File: src/rtl/qam_byte_to_sym_pkg.sv
// parameter_def: shared widths, PRBS7 taps, FIFO word and splitter state types
package parameter_def;
    localparam int SYM_W = 4;
    localparam int PRBS_LEN = 7;
    localparam int PRBS_TAP_A = 6;
    localparam int PRBS_TAP_B = 5;

    typedef struct packed {
        logic       last;
        logic [7:0] data;
    } fifo_word_t;

    typedef enum logic [1:0] {IDLE, FIRST, SECOND} split_state_t;

    // Advance PRBS7 by SYM_W steps; returns {mask, next_state}, first feedback bit in mask MSB
    function automatic logic [SYM_W+PRBS_LEN-1:0] prbs_step(input logic [PRBS_LEN-1:0] s);
        logic [PRBS_LEN-1:0] l;
        logic [SYM_W-1:0] m;
        l = s;
        m = '0;
        for (int i = 0; i < SYM_W; i++) begin
            m[SYM_W-1-i] = l[PRBS_TAP_A] ^ l[PRBS_TAP_B];
            l = {l[PRBS_LEN-2:0], m[SYM_W-1-i]};
        end
        return {m, l};
    endfunction
endpackage

File: src/rtl/qam_sync_fifo.sv
// qam_sync_fifo: first-word-fall-through synchronous FIFO with occupancy count
module qam_sync_fifo #(
    parameter int DEPTH = 4,
    parameter int W = 9
) (
    input  logic                     clk,
    input  logic                     rst,
    input  logic                     push,
    input  logic                     pop,
    input  logic [W-1:0]             wdata,
    output logic [W-1:0]             rdata,
    output logic                     full,
    output logic                     empty,
    output logic [$clog2(DEPTH):0]   count
);
    localparam int AW = $clog2(DEPTH);
    localparam int CW = AW + 1;

    logic [W-1:0] mem [DEPTH];
    logic [AW-1:0] wptr, rptr;

    // Storage array, written on push only
    always_ff @(posedge clk) begin
        if (push) mem[wptr] <= wdata;
    end

    // Pointers and count; simultaneous push/pop leaves count unchanged
    always_ff @(posedge clk) begin
        if (rst) begin
            wptr <= '0;
            rptr <= '0;
            count <= '0;
        end else begin
            if (push) wptr <= wptr + 1'b1;
            if (pop) rptr <= rptr + 1'b1;
            count <= count + CW'(push) - CW'(pop);
        end
    end

    assign rdata = mem[rptr];
    assign full = count == CW'(DEPTH);
    assign empty = count == '0;
endmodule

File: src/rtl/qam_byte_to_sym.sv
// qam_byte_to_sym: byte stream to scrambled 4-bit symbol stream for the 16-QAM modulator
module qam_byte_to_sym
    import parameter_def::*;
#(
    parameter int FIFO_DEPTH = 4,
    parameter bit MSB_FIRST = 1'b1,
    parameter bit SCRAMBLE_EN = 1'b1,
    parameter logic [PRBS_LEN-1:0] LFSR_SEED = 7'h7F
) (
    input  logic             axi_clk,
    input  logic             axi_rst,
    input  logic [7:0]       s_tdata,
    input  logic             s_tvalid,
    input  logic             s_tlast,
    output logic             s_tready,
    output logic [SYM_W-1:0] m_sym,
    output logic             m_valid,
    input  logic             m_ready,
    output logic             m_last,
    output logic [15:0]      sym_cnt
);
    localparam int CW = $clog2(FIFO_DEPTH) + 1;

    fifo_word_t rd, cur;
    logic full, empty, push, pop, load, load_second, free, acc;
    logic [CW-1:0] cnt;
    logic [SYM_W-1:0] nib, mask;
    logic [PRBS_LEN-1:0] lfsr, lfsr_base, lfsr_adv;
    split_state_t state, state_nxt;

    assign push = s_tvalid && s_tready;

    qam_sync_fifo #(.DEPTH(FIFO_DEPTH), .W($bits(fifo_word_t))) u_fifo (
        .clk(axi_clk),
        .rst(axi_rst),
        .push(push),
        .pop(pop),
        .wdata({s_tlast, s_tdata}),
        .rdata(rd),
        .full(full),
        .empty(empty),
        .count(cnt)
    );

    // Splitter next state, pop/load strobes, nibble select and scrambler step
    always_comb begin
        free = !m_valid || m_ready;
        acc = m_valid && m_ready;
        state_nxt = state;
        pop = 1'b0;
        load_second = 1'b0;
        case (state)
            IDLE: if (free && !empty) begin
                pop = 1'b1;
                state_nxt = FIRST;
            end
            FIRST: if (free) begin
                load_second = 1'b1;
                state_nxt = SECOND;
            end
            SECOND: if (free) begin
                pop = !empty;
                state_nxt = empty ? IDLE : FIRST;
            end
            default: state_nxt = IDLE;
        endcase
        load = pop || load_second;
        nib = pop ? (MSB_FIRST ? rd.data[7:4] : rd.data[3:0])
                  : (MSB_FIRST ? cur.data[3:0] : cur.data[7:4]);
        lfsr_base = (acc && m_last) ? LFSR_SEED : lfsr;
        {mask, lfsr_adv} = prbs_step(lfsr_base);
    end

    // Splitter state register
    always_ff @(posedge axi_clk) begin
        if (axi_rst) state <= IDLE;
        else state <= state_nxt;
    end

    // Output register, held byte, LFSR, symbol counter and registered ready
    always_ff @(posedge axi_clk) begin
        if (axi_rst) begin
            s_tready <= 1'b0;
            cur <= '0;
            lfsr <= LFSR_SEED;
            m_valid <= 1'b0;
            m_last <= 1'b0;
            m_sym <= '0;
            sym_cnt <= '0;
        end else begin
            s_tready <= !(full ? !pop : (push && !pop && cnt == CW'(FIFO_DEPTH - 1)));
            if (pop) cur <= rd;
            lfsr <= load ? lfsr_adv : lfsr_base;
            if (load) begin
                m_sym <= nib ^ (SCRAMBLE_EN ? mask : '0);
                m_last <= load_second && cur.last;
            end
            m_valid <= load || (m_valid && !m_ready);
            if (acc) sym_cnt <= m_last ? 16'd0 : sym_cnt + 16'd1;
        end
    end
endmodule

File: config.mk
export PLATFORM = ihp-sg13g2
export DESIGN_NAME = qam_byte_to_sym
export DESIGN_NICKNAME = d
export VERILOG_FILES = /design/src/rtl/qam_byte_to_sym_pkg.sv /design/src/rtl/qam_sync_fifo.sv /design/src/rtl/qam_byte_to_sym.sv
export SDC_FILE = /design/constraint.sdc
export NUM_CORES = 1
export LEC_CHECK = 0
export BUFFER_PORTS_ARGS = -buffer_cell sg13g2_buf_1
export CELL_PAD_IN_SITES_DETAIL_PLACEMENT = 0
export CELL_PAD_IN_SITES_GLOBAL_PLACEMENT = 2
export CORE_MARGIN = 20
export CORE_UTILIZATION = 42
export DETAILED_ROUTE_END_ITERATION = 10
export PLACE_DENSITY_LB_ADDON = 0.1
export SYNTH_ARGS = -nofsm -noshare
export SYNTH_HDL_FRONTEND = slang
export SYNTH_SLANG_ARGS = --single-unit
File: constraint.sdc
create_clock -name axi_clk -period 1.5 [get_ports axi_clk]
set_input_delay 0.375 -clock axi_clk [delete_from_list [all_inputs] [get_ports axi_clk]]
set_output_delay 0.375 -clock axi_clk [all_outputs]
set_load 0.01 [all_outputs]
File: ihp-sg13g2_excerpts/config.mk
# Excerpt of ihp-sg13g2/config.mk
# A value set with ?= is a default, which the design's own settings replace.
export DONT_USE_CELLS += \
sg13g2_lgcp_1 \
sg13g2_sighold \
sg13g2_slgcp_1 \
sg13g2_dfrbp_2
export CORE_MARGIN ?= 17.5
export PLACE_DENSITY ?= 0.65
export MIN_ROUTING_LAYER    ?= Metal2
export MAX_ROUTING_LAYER    ?= Metal5
File: ihp-sg13g2_excerpts/tech.lef
# Excerpt of ihp-sg13g2/lef/sg13g2_tech.lef
LAYER Metal2
  TYPE ROUTING ;
  DIRECTION VERTICAL ;
  PITCH 0.48 ;
  WIDTH 0.20 ;
END Metal2
LAYER Metal3
  TYPE ROUTING ;
  DIRECTION HORIZONTAL ;
  PITCH 0.42 ;
  WIDTH 0.20 ;
END Metal3
LAYER Metal4
  TYPE ROUTING ;
  DIRECTION VERTICAL ;
  PITCH 0.48 ;
  WIDTH 0.20 ;
END Metal4
LAYER Metal5
  TYPE ROUTING ;
  DIRECTION HORIZONTAL ;
  PITCH 0.42 ;
  WIDTH 0.20 ;
END Metal5
# Excerpt of ihp-sg13g2/lef/sg13g2_stdcell.lef
SITE CoreSite
  CLASS CORE ;
  SIZE 0.48 BY 3.78 ;
END CoreSite
File: ihp-sg13g2_excerpts/setRC.tcl
# Excerpt of ihp-sg13g2/setRC.tcl
# kohm/um and pF/um, for estimates until the routed wires are extracted.
set_layer_rc -layer Metal2 -resistance 2.53519E-03 -capacitance 1.69121E-04
set_layer_rc -layer Metal3 -resistance 1.54329E-03 -capacitance 1.82832E-04
set_layer_rc -layer Metal4 -resistance 6.31424E-04 -capacitance 1.66454E-04
set_layer_rc -layer Metal5 -resistance 6.84051E-04 -capacitance 8.57431E-05
set_wire_rc -signal -resistance 2.07259E-03 -capacitance 1.73072E-04
set_wire_rc -clock -resistance 2.48603E-03 -capacitance 1.44812E-04
File: ihp-sg13g2_excerpts/cells.lib
/* Parts of the Liberty data used for synthesis and timing (excerpt, values as in the source).
   Cells: for some kinds of gate, the type with the most instances after synthesis (run 1). It also
   covers part of the worst setup path after synthesis (run 1). Some of that path's arcs have their
   delay table, with only the index points near the path's slews and loads. Where several tables fit
   an arc's edges, the slowest sets its delay; tables that set no delay on this path are left out.
   Further tables are examples, with their first few index points only. Everything else is left out.
   */
/* ihp-sg13g2/lib/sg13g2_stdcell_typ_1p20V_25C.lib */
library (sg13g2_stdcell_typ_1p20V_25C) {
  delay_model : table_lookup;
  capacitive_load_unit (1,pf);
  leakage_power_unit : "1pW";
  time_unit : "1ns";
  voltage_unit : "1V";
  input_threshold_pct_fall : 50;
  input_threshold_pct_rise : 50;
  nom_temperature : 25;
  nom_voltage : 1.2;
  output_threshold_pct_fall : 50;
  output_threshold_pct_rise : 50;
  slew_lower_threshold_pct_fall : 20;
  slew_lower_threshold_pct_rise : 20;
  slew_upper_threshold_pct_fall : 80;
  slew_upper_threshold_pct_rise : 80;
  operating_conditions (sg13g2_stdcell_typ_1p20V_25C) {
    process : 1;
    temperature : 25;
    voltage : 1.2;
  }
  power_lut_template (POWER_7x7ds1) {
    variable_1 : input_transition_time;
    variable_2 : total_output_net_capacitance;
  }
  lu_table_template (TIMING_DELAY_7x7ds1) {
    variable_1 : input_net_transition;
    variable_2 : total_output_net_capacitance;
  }
  power_lut_template (passive_POWER_7x1ds1) {
    variable_1 : input_transition_time;
  }
  cell (sg13g2_a21oi_1) {
    area : 9.072;
    cell_leakage_power : 114.477;
    pin (Y) {
      direction : "output";
      function : "!((A1*A2)+B1)";
    }
    pin (A1) {
      direction : "input";
      capacitance : 0.00301392;
    }
    pin (A2) {
      direction : "input";
      capacitance : 0.00304949;
    }
    pin (B1) {
      direction : "input";
      capacitance : 0.00287829;
    }
  }
  cell (sg13g2_dfrbpq_1) {
    area : 48.9888;
    cell_leakage_power : 510.516;
    pin (Q) {
      direction : "output";
      function : "IQ";
    }
    pin (CLK) {
      direction : "input";
      capacitance : 0.00276968;
      internal_power () {
        rise_power (passive_POWER_7x1ds1) {
          index_1 ("0.0186, 0.0966, 0.174");
          values ( \
            "0.0110468, 0.0106605, 0.0106869" \
          );
        }
      }
    }
    pin (D) {
      direction : "input";
      capacitance : 0.00141962;
    }
    pin (RESET_B) {
      direction : "input";
      capacitance : 0.00508666;
    }
    ff (IQ,IQN) {
      clear : "RESET_B'";
      clocked_on : "CLK";
      next_state : "D";
    }
  }
  cell (sg13g2_mux2_1) {
    area : 18.144;
    cell_leakage_power : 246.339;
    pin (X) {
      direction : "output";
      function : "(!S*A0)+(S*A1)";
      internal_power () {
        related_pin : "S";
        rise_power (POWER_7x7ds1) {
          index_1 ("0.0186, 0.0966");
          index_2 ("0.001, 0.0234, 0.039");
          values ( \
            "0.00907677, 0.00945737, 0.00948487", \
            "0.00898543, 0.00934673, 0.00940513" \
          );
        }
      }
    }
    pin (A0) {
      direction : "input";
      capacitance : 0.00278055;
    }
    pin (A1) {
      direction : "input";
      capacitance : 0.00288461;
    }
    pin (S) {
      direction : "input";
      capacitance : 0.00505031;
    }
  }
  cell (sg13g2_nand2_1) {
    area : 7.2576;
    cell_leakage_power : 81.2456;
    pin (Y) {
      direction : "output";
      function : "!(A*B)";
    }
    pin (A) {
      direction : "input";
      capacitance : 0.00288593;
    }
    pin (B) {
      direction : "input";
      capacitance : 0.00297812;
    }
  }
  cell (sg13g2_nand3_1) {
    area : 9.072;
    pin (Y) {
      direction : "output";
      function : "!(A*B*C)";
      timing () {
        related_pin : "C";
        timing_sense : negative_unate;
        timing_type : combinational;
        cell_fall (TIMING_DELAY_7x7ds1) {
          index_1 ("0.0966, 0.174, 0.3294");
          index_2 ("0.001, 0.0234, 0.039");
          values ( \
            "0.0828929, 0.223763, 0.317191", \
            "0.099889, 0.250183, 0.344842", \
            "0.123249, 0.295429, 0.395541" \
          );
        }
      }
    }
    pin (A) {
      direction : "input";
      capacitance : 0.00287977;
    }
    pin (B) {
      direction : "input";
      capacitance : 0.00300949;
    }
    pin (C) {
      direction : "input";
      capacitance : 0.00297917;
    }
  }
  cell (sg13g2_nand4_1) {
    area : 10.8864;
    pin (Y) {
      direction : "output";
      function : "!(A*B*C*D)";
      timing () {
        related_pin : "C";
        timing_sense : negative_unate;
        timing_type : combinational;
        cell_fall (TIMING_DELAY_7x7ds1) {
          index_1 ("0.0186, 0.0966");
          index_2 ("0.001, 0.0234");
          values ( \
            "0.0791897, 0.257114", \
            "0.10484, 0.287102" \
          );
        }
      }
    }
    pin (A) {
      direction : "input";
      capacitance : 0.00287103;
    }
    pin (B) {
      direction : "input";
      capacitance : 0.00301034;
    }
    pin (C) {
      direction : "input";
      capacitance : 0.00302907;
    }
    pin (D) {
      direction : "input";
      capacitance : 0.00299934;
    }
  }
  cell (sg13g2_nor2_1) {
    area : 7.2576;
    cell_leakage_power : 82.9235;
    pin (Y) {
      direction : "output";
      function : "!(A+B)";
      timing () {
        related_pin : "B";
        timing_sense : negative_unate;
        timing_type : combinational;
        cell_rise (TIMING_DELAY_7x7ds1) {
          index_1 ("0.0186, 0.0966, 0.174");
          index_2 ("0.001, 0.0234");
          values ( \
            "0.0354437, 0.167884", \
            "0.0583183, 0.203188", \
            "0.0706742, 0.236449" \
          );
        }
      }
    }
    pin (A) {
      direction : "input";
      capacitance : 0.00304068;
    }
    pin (B) {
      direction : "input";
      capacitance : 0.00291906;
    }
  }
  cell (sg13g2_xor2_1) {
    area : 14.5152;
    pin (X) {
      direction : "output";
      function : "(A^B)";
      timing () {
        related_pin : "B";
        timing_sense : positive_unate;
        timing_type : combinational;
        when : "!A";
        cell_fall (TIMING_DELAY_7x7ds1) {
          index_1 ("0.0186, 0.0966");
          index_2 ("0.001, 0.0234");
          values ( \
            "0.0809645, 0.141876", \
            "0.112178, 0.174534" \
          );
        }
      }
    }
    pin (A) {
      direction : "input";
      capacitance : 0.00574527;
    }
    pin (B) {
      direction : "input";
      capacitance : 0.00513561;
    }
  }
}
# == After elaboration in Yosys (flattened, before gate mapping) ==
# Memory sizes are Yosys's and may differ from the RTL's. A register that Yosys moved wholly into a read port is not among the register bits.
# Index checks and enable logic that the tools add are counted.
# totals
mem_bits_rw,36
regBits,44
inputBits,13
mem_bits_ro,0
latchBits,0
n_memories,1
wordCells,68
output_inout_bits,23
# classes
n_div,0
multipliers,0
shift,0
reduce_logical,19
order_cmp,0
n_mux,19
bitwise,5
eq_ne,7
add_sub_neg,5
# mem_list
memory,words,width,rd,rd_clocked_by_memory_dff,wr,line,rtl
u_fifo.mem,4,9,1,1,1,qam_sync_fifo.sv:19,logic [W-1:0] mem [DEPTH];
# op_table
operator,n
"16-bit by 1-bit adder with 16-bit output, second input constant",1
16-bit 2-to-1 mux,1
7-bit 2-to-1 mux,2
2-bit 2-to-1 mux,5
1-bit logical AND,8
1-bit 2-to-1 mux,8
"2-bit inequality test, second input constant",3
2-bit one-hot mux with 3 select lines,1
1-bit logical NOT,5
"2-bit by 1-bit adder with 2-bit output, second input constant",2
4-bit 2-to-1 mux,1
1-bit bitwise XOR,4
4-bit bitwise XOR,1
3-bit by 1-bit adder with 3-bit output,1
"3-bit by 2-bit == test with 1-bit output, second input constant",1
"3-bit == test, second input constant",1
3-bit logical NOT,1
1-bit logical OR,3
3-bit AND reduction,1
3-bit by 1-bit subtractor with 3-bit output,1
"2-bit by 1-bit == test with 1-bit output, second input constant",1
"2-bit == test, second input constant",1
2-bit logical NOT,1
1-bit one-hot mux with 2 select lines,1

# == Depth between registers and ports, before layout ==
# Gate-level depths: netlist (run 1).
# logic_depth
depth_word,10
mapped_depth,7
mapped_depth_nobuf,5

# == By module ==
# A second synthesis (run 1) with hierarchy kept.
# hier_totals
cells_unflattened,327
area_unflattened_um2,7150.5
# modules_own_cells
module,area_each_um2,n_inst,cells_each,seq_area_each_um2
qam_sync_fifo,3699.5,1,133,2204.5
qam_byte_to_sym,3451.0,1,194,1812.6

# == Worst setup path after synthesis (run 1) ==
# No wires, ideal clock.
# synth_timing
kind,input -> register
startpoint,in m_ready
endpoint,reg sym_cnt[15]
arrival_ns,1.115
path_buffers,0
slack_ns,0.263
setup_ns,0.122
stages,5
t_required_ns,1.378
cell_sequence,nand4_1 nor4_1 nand3_1 xor2_1 nor2_1
# synth_between
elab_chain_cells,1
# synth_rtl
item,line,rtl
from (decl),qam_byte_to_sym.sv:18,"input logic m_ready,"
1-bit logical AND,qam_byte_to_sym.sv:48,acc = m_valid && m_ready;
to (signal assigned),qam_byte_to_sym.sv:99,if (acc) sym_cnt <= m_last ? 16'd0 : sym_cnt + 16'd1;
to (decl),qam_byte_to_sym.sv:20,output logic [15:0] sym_cnt
# No other way between the ends.
# A chain may end at the register's enable or synchronous reset.

# == Final worst setup path (run 1) ==
# layout_timing
startpoint,reg sym_cnt[2]
endpoint,reg sym_cnt[12]
# layout_between
elab_chain_cells,2
# layout_rtl
item,line
16-bit by 1-bit adder with 16-bit output,qam_byte_to_sym.sv:99
16-bit 2-to-1 mux,qam_byte_to_sym.sv:99
# No other way between the ends.

# == Use of the excerpt's cells after synthesis (run 1) ==
# synth_cell_usage
cell,n,area_um2
dfrbpq_1,82,4017.1
mux2_1,41,743.9
nand2_1,31,225.0
nor2_1,25,181.4
a21oi_1,22,199.6
xor2_1,20,290.3
nand3_1,10,90.7
nand4_1,5,54.4
types not in the excerpt (21),89,1168.5
total,325,6970.9

# == Slew, load and delay along the worst setup path after synthesis (run 1) ==
# No wires, ideal clock.
# synth_path_start
kind,input -> register
input_arrival_ns,0.3750
# synth_arcs
cell,pins,edges,input_transition_ns,load_cap_pF,arc_delay_ns,t_out_ns
nand4_1,C -> Y,rise -> fall,0.0000,0.0117,0.1578,0.5328
nor4_1,A -> Y,fall -> rise,0.1703,0.0113,0.2814,0.8142
nand3_1,C -> Y,rise -> fall,0.2530,0.0050,0.1410,0.9552
xor2_1,B -> X,fall -> fall,0.0862,0.0028,0.1132,1.0683
nor2_1,B -> Y,fall -> rise,0.0500,0.0014,0.0472,1.1155
# synth_path_end
arrival_ns,1.1155
t_required_ns,1.3781
slack_ns,0.2626

==> results of run 1 <==
worst min-delay path by stage:
stage	end	slack (ns)	cells after the start
final	u_fifo.mem[3][1]$_DFFE_PP_	0.27	2
after global routing	u_fifo.mem[2][8]$_DFFE_PP_	0.25	2
after CTS	u_fifo.mem[3][1]$_DFFE_PP_	0.26	2
after detailed placement	m_last$_SDFFE_PP0P_	0.30	2
after global placement	state[1]$_SDFFE_PP0P_	0.30	2
after floorplan	m_last$_SDFFE_PP0P_	0.27	2
cell usage in the layout, fill, tap and decap left out:
master / synthesis / layout
a21o_1: 4 / 4
a21oi_1: 22 / 22
a221oi_1: 1 / 1
and2_1: 3 / 3
and3_1: 1 / 1
and4_1: 2 / 2
buf_1: 14 / 48
buf_2: 3 / 7
buf_4: 0 / 3
buf_8: 0 / 17
dfrbpq_1: 82 / 82
inv_1: 4 / 18
mux2_1: 41 / 41
mux4_1: 9 / 9
nand2_1: 31 / 31
nand2_2: 1 / 1
nand2b_1: 4 / 4
nand3_1: 10 / 10
nand4_1: 5 / 5
nor2_1: 25 / 25
nor2b_1: 4 / 4
nor3_1: 4 / 4
nor3_2: 1 / 1
nor4_1: 6 / 6
nor4_2: 1 / 1
o21ai_1: 5 / 5
or2_1: 7 / 7
or3_1: 1 / 1
tiehi: 1 / 82
xnor2_1: 13 / 13
xor2_1: 20 / 20
per-stage QoR:
stage / util (%) / setup slack, ns / hold WS (ns) / cells / power, mW
after global routing: 52.1 / 0.0677 / 0.251 / 478 / 5.65
after detailed placement: 49.2 / 0.0527 / 0.297 / 447 / 4.04
after CTS: 52.1 / 0.217 / 0.263 / 478 / 5.49
after floorplan: - / 0.263 / 0.273 / 406 / 3.88
final: 52.1 / 0.239 / 0.272 / 478 / 5.43
after global placement: 49.2 / 0.0653 / 0.296 / 447 / 4.02
worst max-delay path, cell delays in order, from the launching register on:
cell	delay, ns
dfrbpq_1	0.24
nand4_1	0.27
nor4_2	0.27
nand4_1	0.18
xor2_1	0.12
nor2_1	0.05
area by class of cell:
type	instances	area [um^2]	area share, %
inverter	4	21.8	0.260
clock buffer	17	392	4.69
tie	82	595	7.12
multi-input combinational	221	2800	33.4
sequential	82	4020	48.0
clock inverter	14	76.2	0.911
timing repair buffer	58	464	5.55
cells by family (layout without fill, tap and decap cells):
family	Yosys count	after routing	synth area share [%]
buf+inv	21	93	2.16
flops	82	82	57.6
other cells	1	82	0.104
simple gates	106	106	13.2
xor+xnor	33	33	6.87
mux	50	50	15.6
compound gates	32	32	4.45
power by group through the flow:
stage               Combinational, mW  Sequential, mW  Clock (mW)
floorplan                       0.464            3.42           0
global placement                0.568            3.46           0
detailed placement              0.578            3.46           0
CTS                             0.586            3.43        1.48
global route                    0.645            3.45        1.56
finish                          0.578            3.43        1.43
sequential cells by signal, indices dropped and copies added, names as in the netlist, named ones only:
| signal | cells |
|---|---|
| u_fifo.mem | 36 |
| sym_cnt | 16 |
| lfsr | 7 |
| cur | 5 |
| m_sym | 4 |
| u_fifo.count | 3 |
| state | 2 |
| u_fifo.rptr | 2 |
| u_fifo.wptr | 2 |
| m_last | 1 |
| m_valid | 1 |
| s_tready | 1 |
metal layers:
layer	global-route usage [%]	share of wire, %	vias up
Metal5	0	0	-
Metal1	-	-	1416
Metal3	8.64	44	8
Metal2	13.7	56	1144
Metal4	0	0.29	0
==> metrics, run 1 <==
outcome=complete, but fails checks; failing checks=fanout limit; Startpoint Class=flop; Final Slew Violations=0; Finished Cell Area=between 0.008 and 0.009 mm^2; PwrDens=650 mW/mm^2; Peak VDD IR=a little under 5 mV; nets=about 480; Leak=just over 500 nW; Cells after Synth=about 330; Synth Register Bits=82; Setup TNS=0 ns; # IOs=36; routed length on Metal3=4710 um; Slew headroom=88.1%; Area Overhead vs Synth=20.0%; Final Skew=around 0.006 ns; P_int=between 4 and 5 mW; total die area=approximately 0.029 mm^2; DRT iter0 DRCs=85; clk sinks=between 80 and 90; vias post-DR=around 2,600; Placed Area=roughly 0.0079 mm^2; actual slew at the worst max-slew pin=approximately 0.30 ns; clk buf depth=2; sw power=about 960 uW; Num CTS Buffers=17; r2r endpoint=sym_cnt[12]$_SDFFE_PP0P_; final hold violation count=0; DR pass1 iterations=4; Post-synth top flop=dfrbpq_1; Hold-fix buffers, CTS=0; FMAX=approximately 790 MHz; Yosys warnings=1; post-synth top area share=57.6%; Worst Setup SP=sym_cnt[2]$_SDFFE_PP0P_; Die X=~170 um; wire length on Metal2=6070 um; synthesized area per cell=approximately 21 um^2; hold crit path type=primary input to flop; Worst EP arrival=~1.5 ns; WS Path Type=flop to flop; vias in the first global route=2,792; count leader, synth=dfrbpq_1; RSZ-0062 raised after global routing=false; Reg power frac=~63%; All-Layer GR Usage=under 10%; reg2reg path depth=5; post-layout minimum cycle time=about 1.3 ns; worst reg2reg startpoint=sym_cnt[2]$_SDFFE_PP0P_; Die Y=~170 um; overall routed net length=10,800 um; first-pass GRT wire length=between 15,000 and 20,000 um; Logic pwr share=about a tenth; MaxCap Viol Count=0; core area=about 0.016 mm^2; largest net degree at the start of global routing=17; fin crit share=approximately 84%; drt drc=0; worst-path fanout max=6; H-Tree Depth=4; Root Buffer=buf_4; residual antenna-violating net count after detailed routing=0; num rows=33; WP data required=1.72 ns; number of setup buffers added after CTS=0; initial antenna violation count=0; Critical Path Sink Type=flop; share of cells above drive strength 1=6.28%; crit path to=sym_cnt[12]$_SDFFE_PP0P_; R2R setup slack=approximately 0.24 ns; Avg WL per Cell=~23 um; clk slew on worst S/H paths=~0.04 ns; well-tap cell count=0; Avg Vias per Cell=5.37; TritonCTS clock tree=done; final-report setup violation count=0; Clock power frac=roughly a quarter; largest area contributor in the synthesized netlist=dfrbpq_1; Seq/Total Area, Yosys=between 50% and 60%; switch share=around 18%; HPWL after DPL=about 8000 um; Port Buffer Count=35; Post-CTS Resized=0; Mapped Area=0.00697 mm^2; ranking of synthesized cells by area=dfrbpq_1 58%, mux2_1 11%, mux4_1 4.9%; fill cell count=between 800 and 900; max-fanout violation count=1; WL Metal4=31 um; Initial Util=43.4%; grt total ovfl=0; routability cong.=approximately 0.49; HP Start=s_tdata[1]; top post-synthesis cells by count=82 x dfrbpq_1, 41 x mux2_1, 31 x nand2_1; Antenna Cells=0; worst skew pair latency=between 0.3 and 0.4 ns; Yosys cell types=29
(Power assumes the default switching activity.)
==> run 2, diff against run 1 <==
ABC_AREA = 1   (was default)
CORE_UTILIZATION = 39   (was 42)
clock period = 1.26 ns   (was 1.5 ns; I/O delays follow)
==> metrics, run 2 <==
max-fanout violation count=1; first-pass GRT wire length=20,600 um; core area=around 0.017 mm^2; # IOs=36; Yosys cell types=28; All-Layer GR Usage=5.92%; RSZ-0062 raised after global routing=true; final-report setup violation count=0; post-synth top area share=between 50% and 60%; Seq/Total Area, Yosys=between 50% and 60%; WP buf/inv=0; commonest non-fill, non-tap cell in the layout=buf_1; FMAX=approximately 800 MHz; nets=about 650; Area Overhead vs Synth=27.8%; largest stage delay on the critical path=approximately 0.19 ns; PnR worst setup slack=slightly below 0.01 ns; Largest regs=u_fifo.mem (36), sym_cnt (16), lfsr (7); Top reg by flops=u_fifo.mem; Yosys warnings=1; largest net degree at the start of global routing=17; crit-path leading delay family=simple AND/OR/NAND/NOR gates; CP max stage cell=dfrbpq_2; Mapped Area=slightly below 0.007 mm^2; fin crit share=between 90% and 100%; Slew headroom=approximately nine tenths; worst skew pair latency=roughly 0.34 ns; failing checks=fanout limit; clk slew on worst S/H paths=0.04 ns; Critical Path Sink Type=flop; Die X=173 um; top post-synthesis cells by count=82 x dfrbpq_1, 58 x o21ai_1, 54 x inv_1; pre-CTS setup slack=-0.150 ns; ranking of synthesized cells by area=dfrbpq_1 58%, o21ai_1 7.6%, a21oi_1 5.8%; final hold violation count=0; clk sinks=approximately 80; worst-path fanout max=5; cell mode on critical path=nor3_2; Antenna Cells=0; Port Buffer Count=35; Worst EP arrival=approximately 1.5 ns; vias post-DR=3,236; outcome=complete, but fails checks; routability cong.=roughly 0.49; Startpoint Class=flop; sequence of cells on the critical path=nand2_2, nor3_2, nand4_1, nor3_2, nand3_1, nor3_2, nand2_2, nand2b_2, nor2b_2; total die area=0.0300 mm^2; drt drc=0; clk buf depth=2; hold slack final=about 0.15 ns; Cells after Synth=between 400 and 500; Synth Register Bits=about 80; Die Y=between 150 and 200 um; largest area contributor in the synthesized netlist=dfrbpq_1; Peak VDD IR=between 7 and 8 mV; DR pass1 iterations=4; actual slew at the worst max-slew pin=0.226 ns; overall routed net length=12,600 um; grt total ovfl=0; fill cell count=1,041; multi-input logic area=roughly 0.0025 mm^2; Setup TNS=0 ns; PwrDens=about 1000 mW/mm^2; HPWL after DPL=9960 um; MaxCap Viol Count=0; Hold-fix buffers, CTS=0; Num CTS Buffers=17; Post-synth top flop=dfrbpq_1; Avg WL per Cell=between 15 and 20 um; share of cells above drive strength 1=8.60%; Initial Util=about two fifths; vias in the first global route=3,474; DRT iter0 DRCs=between 70 and 80; Largest register FFs=36; residual antenna-violating net count after detailed routing=0; post-layout minimum cycle time=roughly 1.3 ns; num rows=34; Power, Total=8.75 mW; H-Tree Depth=4; well-tap cell count=0; initial antenna violation count=0; count leader, synth=dfrbpq_1; Root Buffer=buf_4; Leak=between 500 and 600 nW; Final Slew Violations=0; FF+latch area=0.00402 mm^2; commonest cells after routing, fill and taps aside=107 x buf_1, 82 x tiehi, 79 x dfrbpq_1; synthesized area per cell=16.0 um^2; Final Skew=between 0.006 and 0.007 ns; Avg Vias per Cell=between 4 and 5; WP data required=between 1 and 1.5 ns; TritonCTS clock tree=done; WS Path Type=flop to flop; hold crit path type=primary input to flop
-- run 2: cell count changes after synthesis, moves of 14 or more --
cell	before	now
o21ai_1	5	58
inv_1	4	54
mux2_1	41	1
a21oi_1	22	44
nand2_1	31	51
nor2_1	25	43
nor3_1	4	21
xor2_1	20	6
-- run 2: final timing paths --
check / start / end / slack [ns] / cells after the start
worst min-delay path: s_tdata[1] / u_fifo.mem[2][1]$_DFFE_PP_ / 0.15 / 3
worst min register to register: u_fifo.mem[0][1]$_DFFE_PP_ / u_fifo.mem[0][1]$_DFFE_PP_ / 0.29 / 2
worst max-delay path: sym_cnt[1]$_SDFFE_PP0P_ / sym_cnt[15]$_SDFFE_PP0P_ / 0.01 / 9
worst max register to register: sym_cnt[1]$_SDFFE_PP0P_ / sym_cnt[15]$_SDFFE_PP0P_ / 0.01 / 9
-- run 2: layout make-up --
cell class	instances	share of cell area [%]
clock inverters	14	0.861
repair buffers	120	10.5
tie cells	82	6.72
multi-input cells	281	28.6
inverters	55	3.52
clock buffers	17	4.43
flip-flops and latches	82	45.4
-- run 2: logic make-up after synthesis --
| logic type | count (synthesis) | synth area share, % |
|---|---|---|
| and+or+nand+nor | 161 | 19.4 |
| AOI/OAI and AO/OA | 112 | 15.0 |
| DFF | 82 | 58.0 |
| buffers and inverters | 68 | 5.74 |
| xor gates and xnor gates | 7 | 1.47 |
| muxes | 1 | 0.262 |
| other | 1 | 0.105 |
-- run 2: timing repair --
item | CTS | global route
gates resized for setup | 1 | 14
pin swaps | 0 | 3
setup endpoints to repair | 3 | 17
setup buffers | 2 | 5
-- run 2: power breakdown --
part           internal [mW]  switching, mW
Combinational          0.969           1.24
Sequential              4.55          0.261
Clock                  0.991          0.726
-- run 2: worst min-delay path, delay by kind of cell --
family / cells / cell delay [ns]
compound gates: 1 / 0.04
buf+inv: 1 / 0.06
simple gates: 1 / 0.04
-- run 2: layer usage --
layer | global-route usage (%) | wire (um) | vias to the layer above
Metal2 | 14.0 | 6750 | 1399
Metal5 | 0 | 0 | -
Metal3 | 10.1 | 5810 | 12
Metal1 | - | - | 1825
Metal4 | 0 | 47 | 0
-- run 2: stage by stage --
stage / utilization, % / cell area (um^2) / std cells
6_report: 51.8 / 8850 / 651
5_1_grt: 51.8 / 8850 / 651
4_1_cts: 51.4 / 8790 / 647
3_5_place_dp: 48.6 / 8300 / 614
3_3_place_gp: 48.6 / 8300 / 614
2_1_floorplan: - / 7520 / 513
==> run 3, diff against run 2 <==
CELL_PAD_IN_SITES_DETAIL_PLACEMENT = 1   (was 0)
RECOVER_POWER = 25   (was default)
SETUP_SLACK_MARGIN = 0.2   (was default)
==> metrics, run 3 (synthesis results as in run 2) <==
outcome=complete, but fails checks; failing checks=fanout limit, setup timing; worst reg2reg startpoint=sym_cnt[1]$_SDFFE_PP0P_; wire length on Metal2=7830 um; Antenna Cells=0; Hold EP=u_fifo.mem[2][8]$_DFFE_PP_; final hold violation count=0; TritonCTS clock tree=done; sw power=~2.4 mW; HP Start=s_tlast; WS Path Type=flop to flop; max-fanout violation count=1; Power, Total=slightly above 9 mW; PnR worst setup slack=-0.0521 ns; HPWL after DPL=~10,000 um; Port Buffer Count=35; crit-path leading delay family=simple AND/OR/NAND/NOR gates; FMAX=roughly 760 MHz; reg2reg path depth=10; Layout Cells excl Fill=666; P_int=6.67 mW; Die Y=between 150 and 200 um; WP data required=between 1 and 1.5 ns; Top reg by flops=u_fifo.mem; H-Tree Depth=4; vias post-DR=between 3,000 and 4,000; Hold-fix buffers, CTS=0; nets=between 600 and 700; first-pass GRT wire length=around 22,000 um; CP max stage cell=dfrbpq_1; MaxCap Viol Count=0; switch share=approximately a quarter; Reg power frac=about 53%; num rows=34; Final Skew=between 0.004 and 0.005 ns; clk slew on worst S/H paths=~0.040 ns; actual slew at the worst max-slew pin=about 0.20 ns; cell mode on critical path=nor3_2; All-Layer GR Usage=around 6.5%; worst-path fanout max=5; Setup TNS=-0.152 ns; hold depth=3; Startpoint Class=flop; residual antenna-violating net count after detailed routing=0; well-tap cell count=0; final-report setup violation count=5; hold crit path type=primary input to flop; Avg Vias per Cell=around 4.9; Root Buffer=buf_4; routed length on Metal3=between 5000 and 6000 um; DRT iter0 DRCs=between 100 and 150; drt drc=0; total die area=between 0.03 and 0.04 mm^2; Slew headroom=between 90% and 100%; R2R setup slack=-0.05 ns; Area Overhead vs Synth=32.7%; routability cong.=0.499; commonest non-fill, non-tap cell in the layout=buf_1; Avg WL per Cell=20.5 um; grt total ovfl=0; overall routed net length=approximately 14,000 um; # IOs=36; Core Util, Final=53.8%; Placed Area=0.00843 mm^2; Largest regs=u_fifo.mem (36), sym_cnt (16), lfsr (7); Die X=around 170 um; vias in the first global route=about 3,600; Peak VDD IR=9.11 mV; Logic pwr share=approximately 28%; Num CTS Buffers=17; Finished Cell Area=~0.009 mm^2; clk sinks=just over 80; Largest register FFs=36; RSZ-0062 raised after global routing=true; DR pass1 iterations=4; largest net degree at the start of global routing=17; post-layout minimum cycle time=between 1 and 1.5 ns; Final Slew Violations=0; initial antenna violation count=0; WP buf/inv=2; Initial Util=about two fifths; fin crit share=104%; clk buf depth=2; r2r endpoint=sym_cnt[13]$_SDFFE_PP0P_; worst skew pair latency=between 0.3 and 0.4 ns; largest stage delay on the critical path=about 0.19 ns; Clock power frac=between 10% and 20%; Critical Path Sink Type=flop; core area=around 0.017 mm^2; sequence of cells on the critical path=nand2_2, nor3_2, nand4_1, nor3_2, nand3_1, nor3_2, buf_8, buf_1, nor2_1, nor2_1; pre-CTS setup slack=-0.264 ns; WL Metal4=67 um; hold slack final=about 0.15 ns; Leak=468 nW; share of cells above drive strength 1=15.6%; commonest cells after routing, fill and taps aside=106 x buf_1, 82 x tiehi, 79 x dfrbpq_1; Worst EP arrival=1.52 ns; dpl cells=around 610; PwrDens=988 mW/mm^2
## run 3: area by class of cell
| cell class | instances | area (um^2) |
|---|---|---|
| Clock inverter | 14 | 76.2 |
| Fill cell | 1228 | 7900 |
| Tie cell | 82 | 595 |
| Clock buffer | 17 | 392 |
| Multi-Input combinational cell | 281 | 2670 |
| Timing Repair Buffer | 135 | 1100 |
| Inverter | 55 | 328 |
| Sequential cell | 82 | 4020 |
## run 3: worst max-delay path by stage
stage	start	endpoint	slack, ns	depth (start not counted)
final	sym_cnt[1]$_SDFFE_PP0P_	sym_cnt[13]$_SDFFE_PP0P_	-0.05	10
after CTS	sym_cnt[1]$_SDFFE_PP0P_	sym_cnt[13]$_SDFFE_PP0P_	-0.08	10
after floorplan	m_ready	sym_cnt[15]$_SDFFE_PP0P_	-0.08	9
after global routing	sym_cnt[1]$_SDFFE_PP0P_	sym_cnt[13]$_SDFFE_PP0P_	-0.19	10
after detailed placement	m_ready	sym_cnt[13]$_SDFFE_PP0P_	-0.26	10
after global placement	m_ready	sym_cnt[15]$_SDFFE_PP0P_	-0.16	10
## run 3: timing repair
action,4_1_cts,5_1_grt
gates resized for setup,34,18
setup buffers,17,4
setup endpoints to repair,41,55
pin swaps,15,12
## run 3: power by group through the flow
stage,Clock [mW],Combinational [mW],Sequential (mW)
3_5_place_dp,0,2.38,4.85
5_1_grt,1.89,2.88,4.87
4_1_cts,1.78,2.56,4.82
3_3_place_gp,0,2.30,4.83
2_1_floorplan,0,1.57,4.78
6_report,1.72,2.55,4.81
## run 3: layer usage
| layer | global-route usage (%) | share of wire (%) | vias up |
|---|---|---|---|
| Metal2 | 16.6 | 57 | 1414 |
| Metal4 | 0 | 0.49 | 0 |
| Metal1 | - | - | 1860 |
| Metal5 | 0 | 0 | - |
| Metal3 | 10.0 | 42 | 10 |
## run 3: worst register-to-register path, stage by stage, from the launching register on
cell	delay, ns
dfrbpq_1	0.19
nand2_2	0.06
nor3_2	0.09
nand4_1	0.16
nor3_2	0.12
nand3_1	0.17
nor3_2	0.12
buf_8	0.11
buf_1	0.06
nor2_1	0.03
nor2_1	0.07
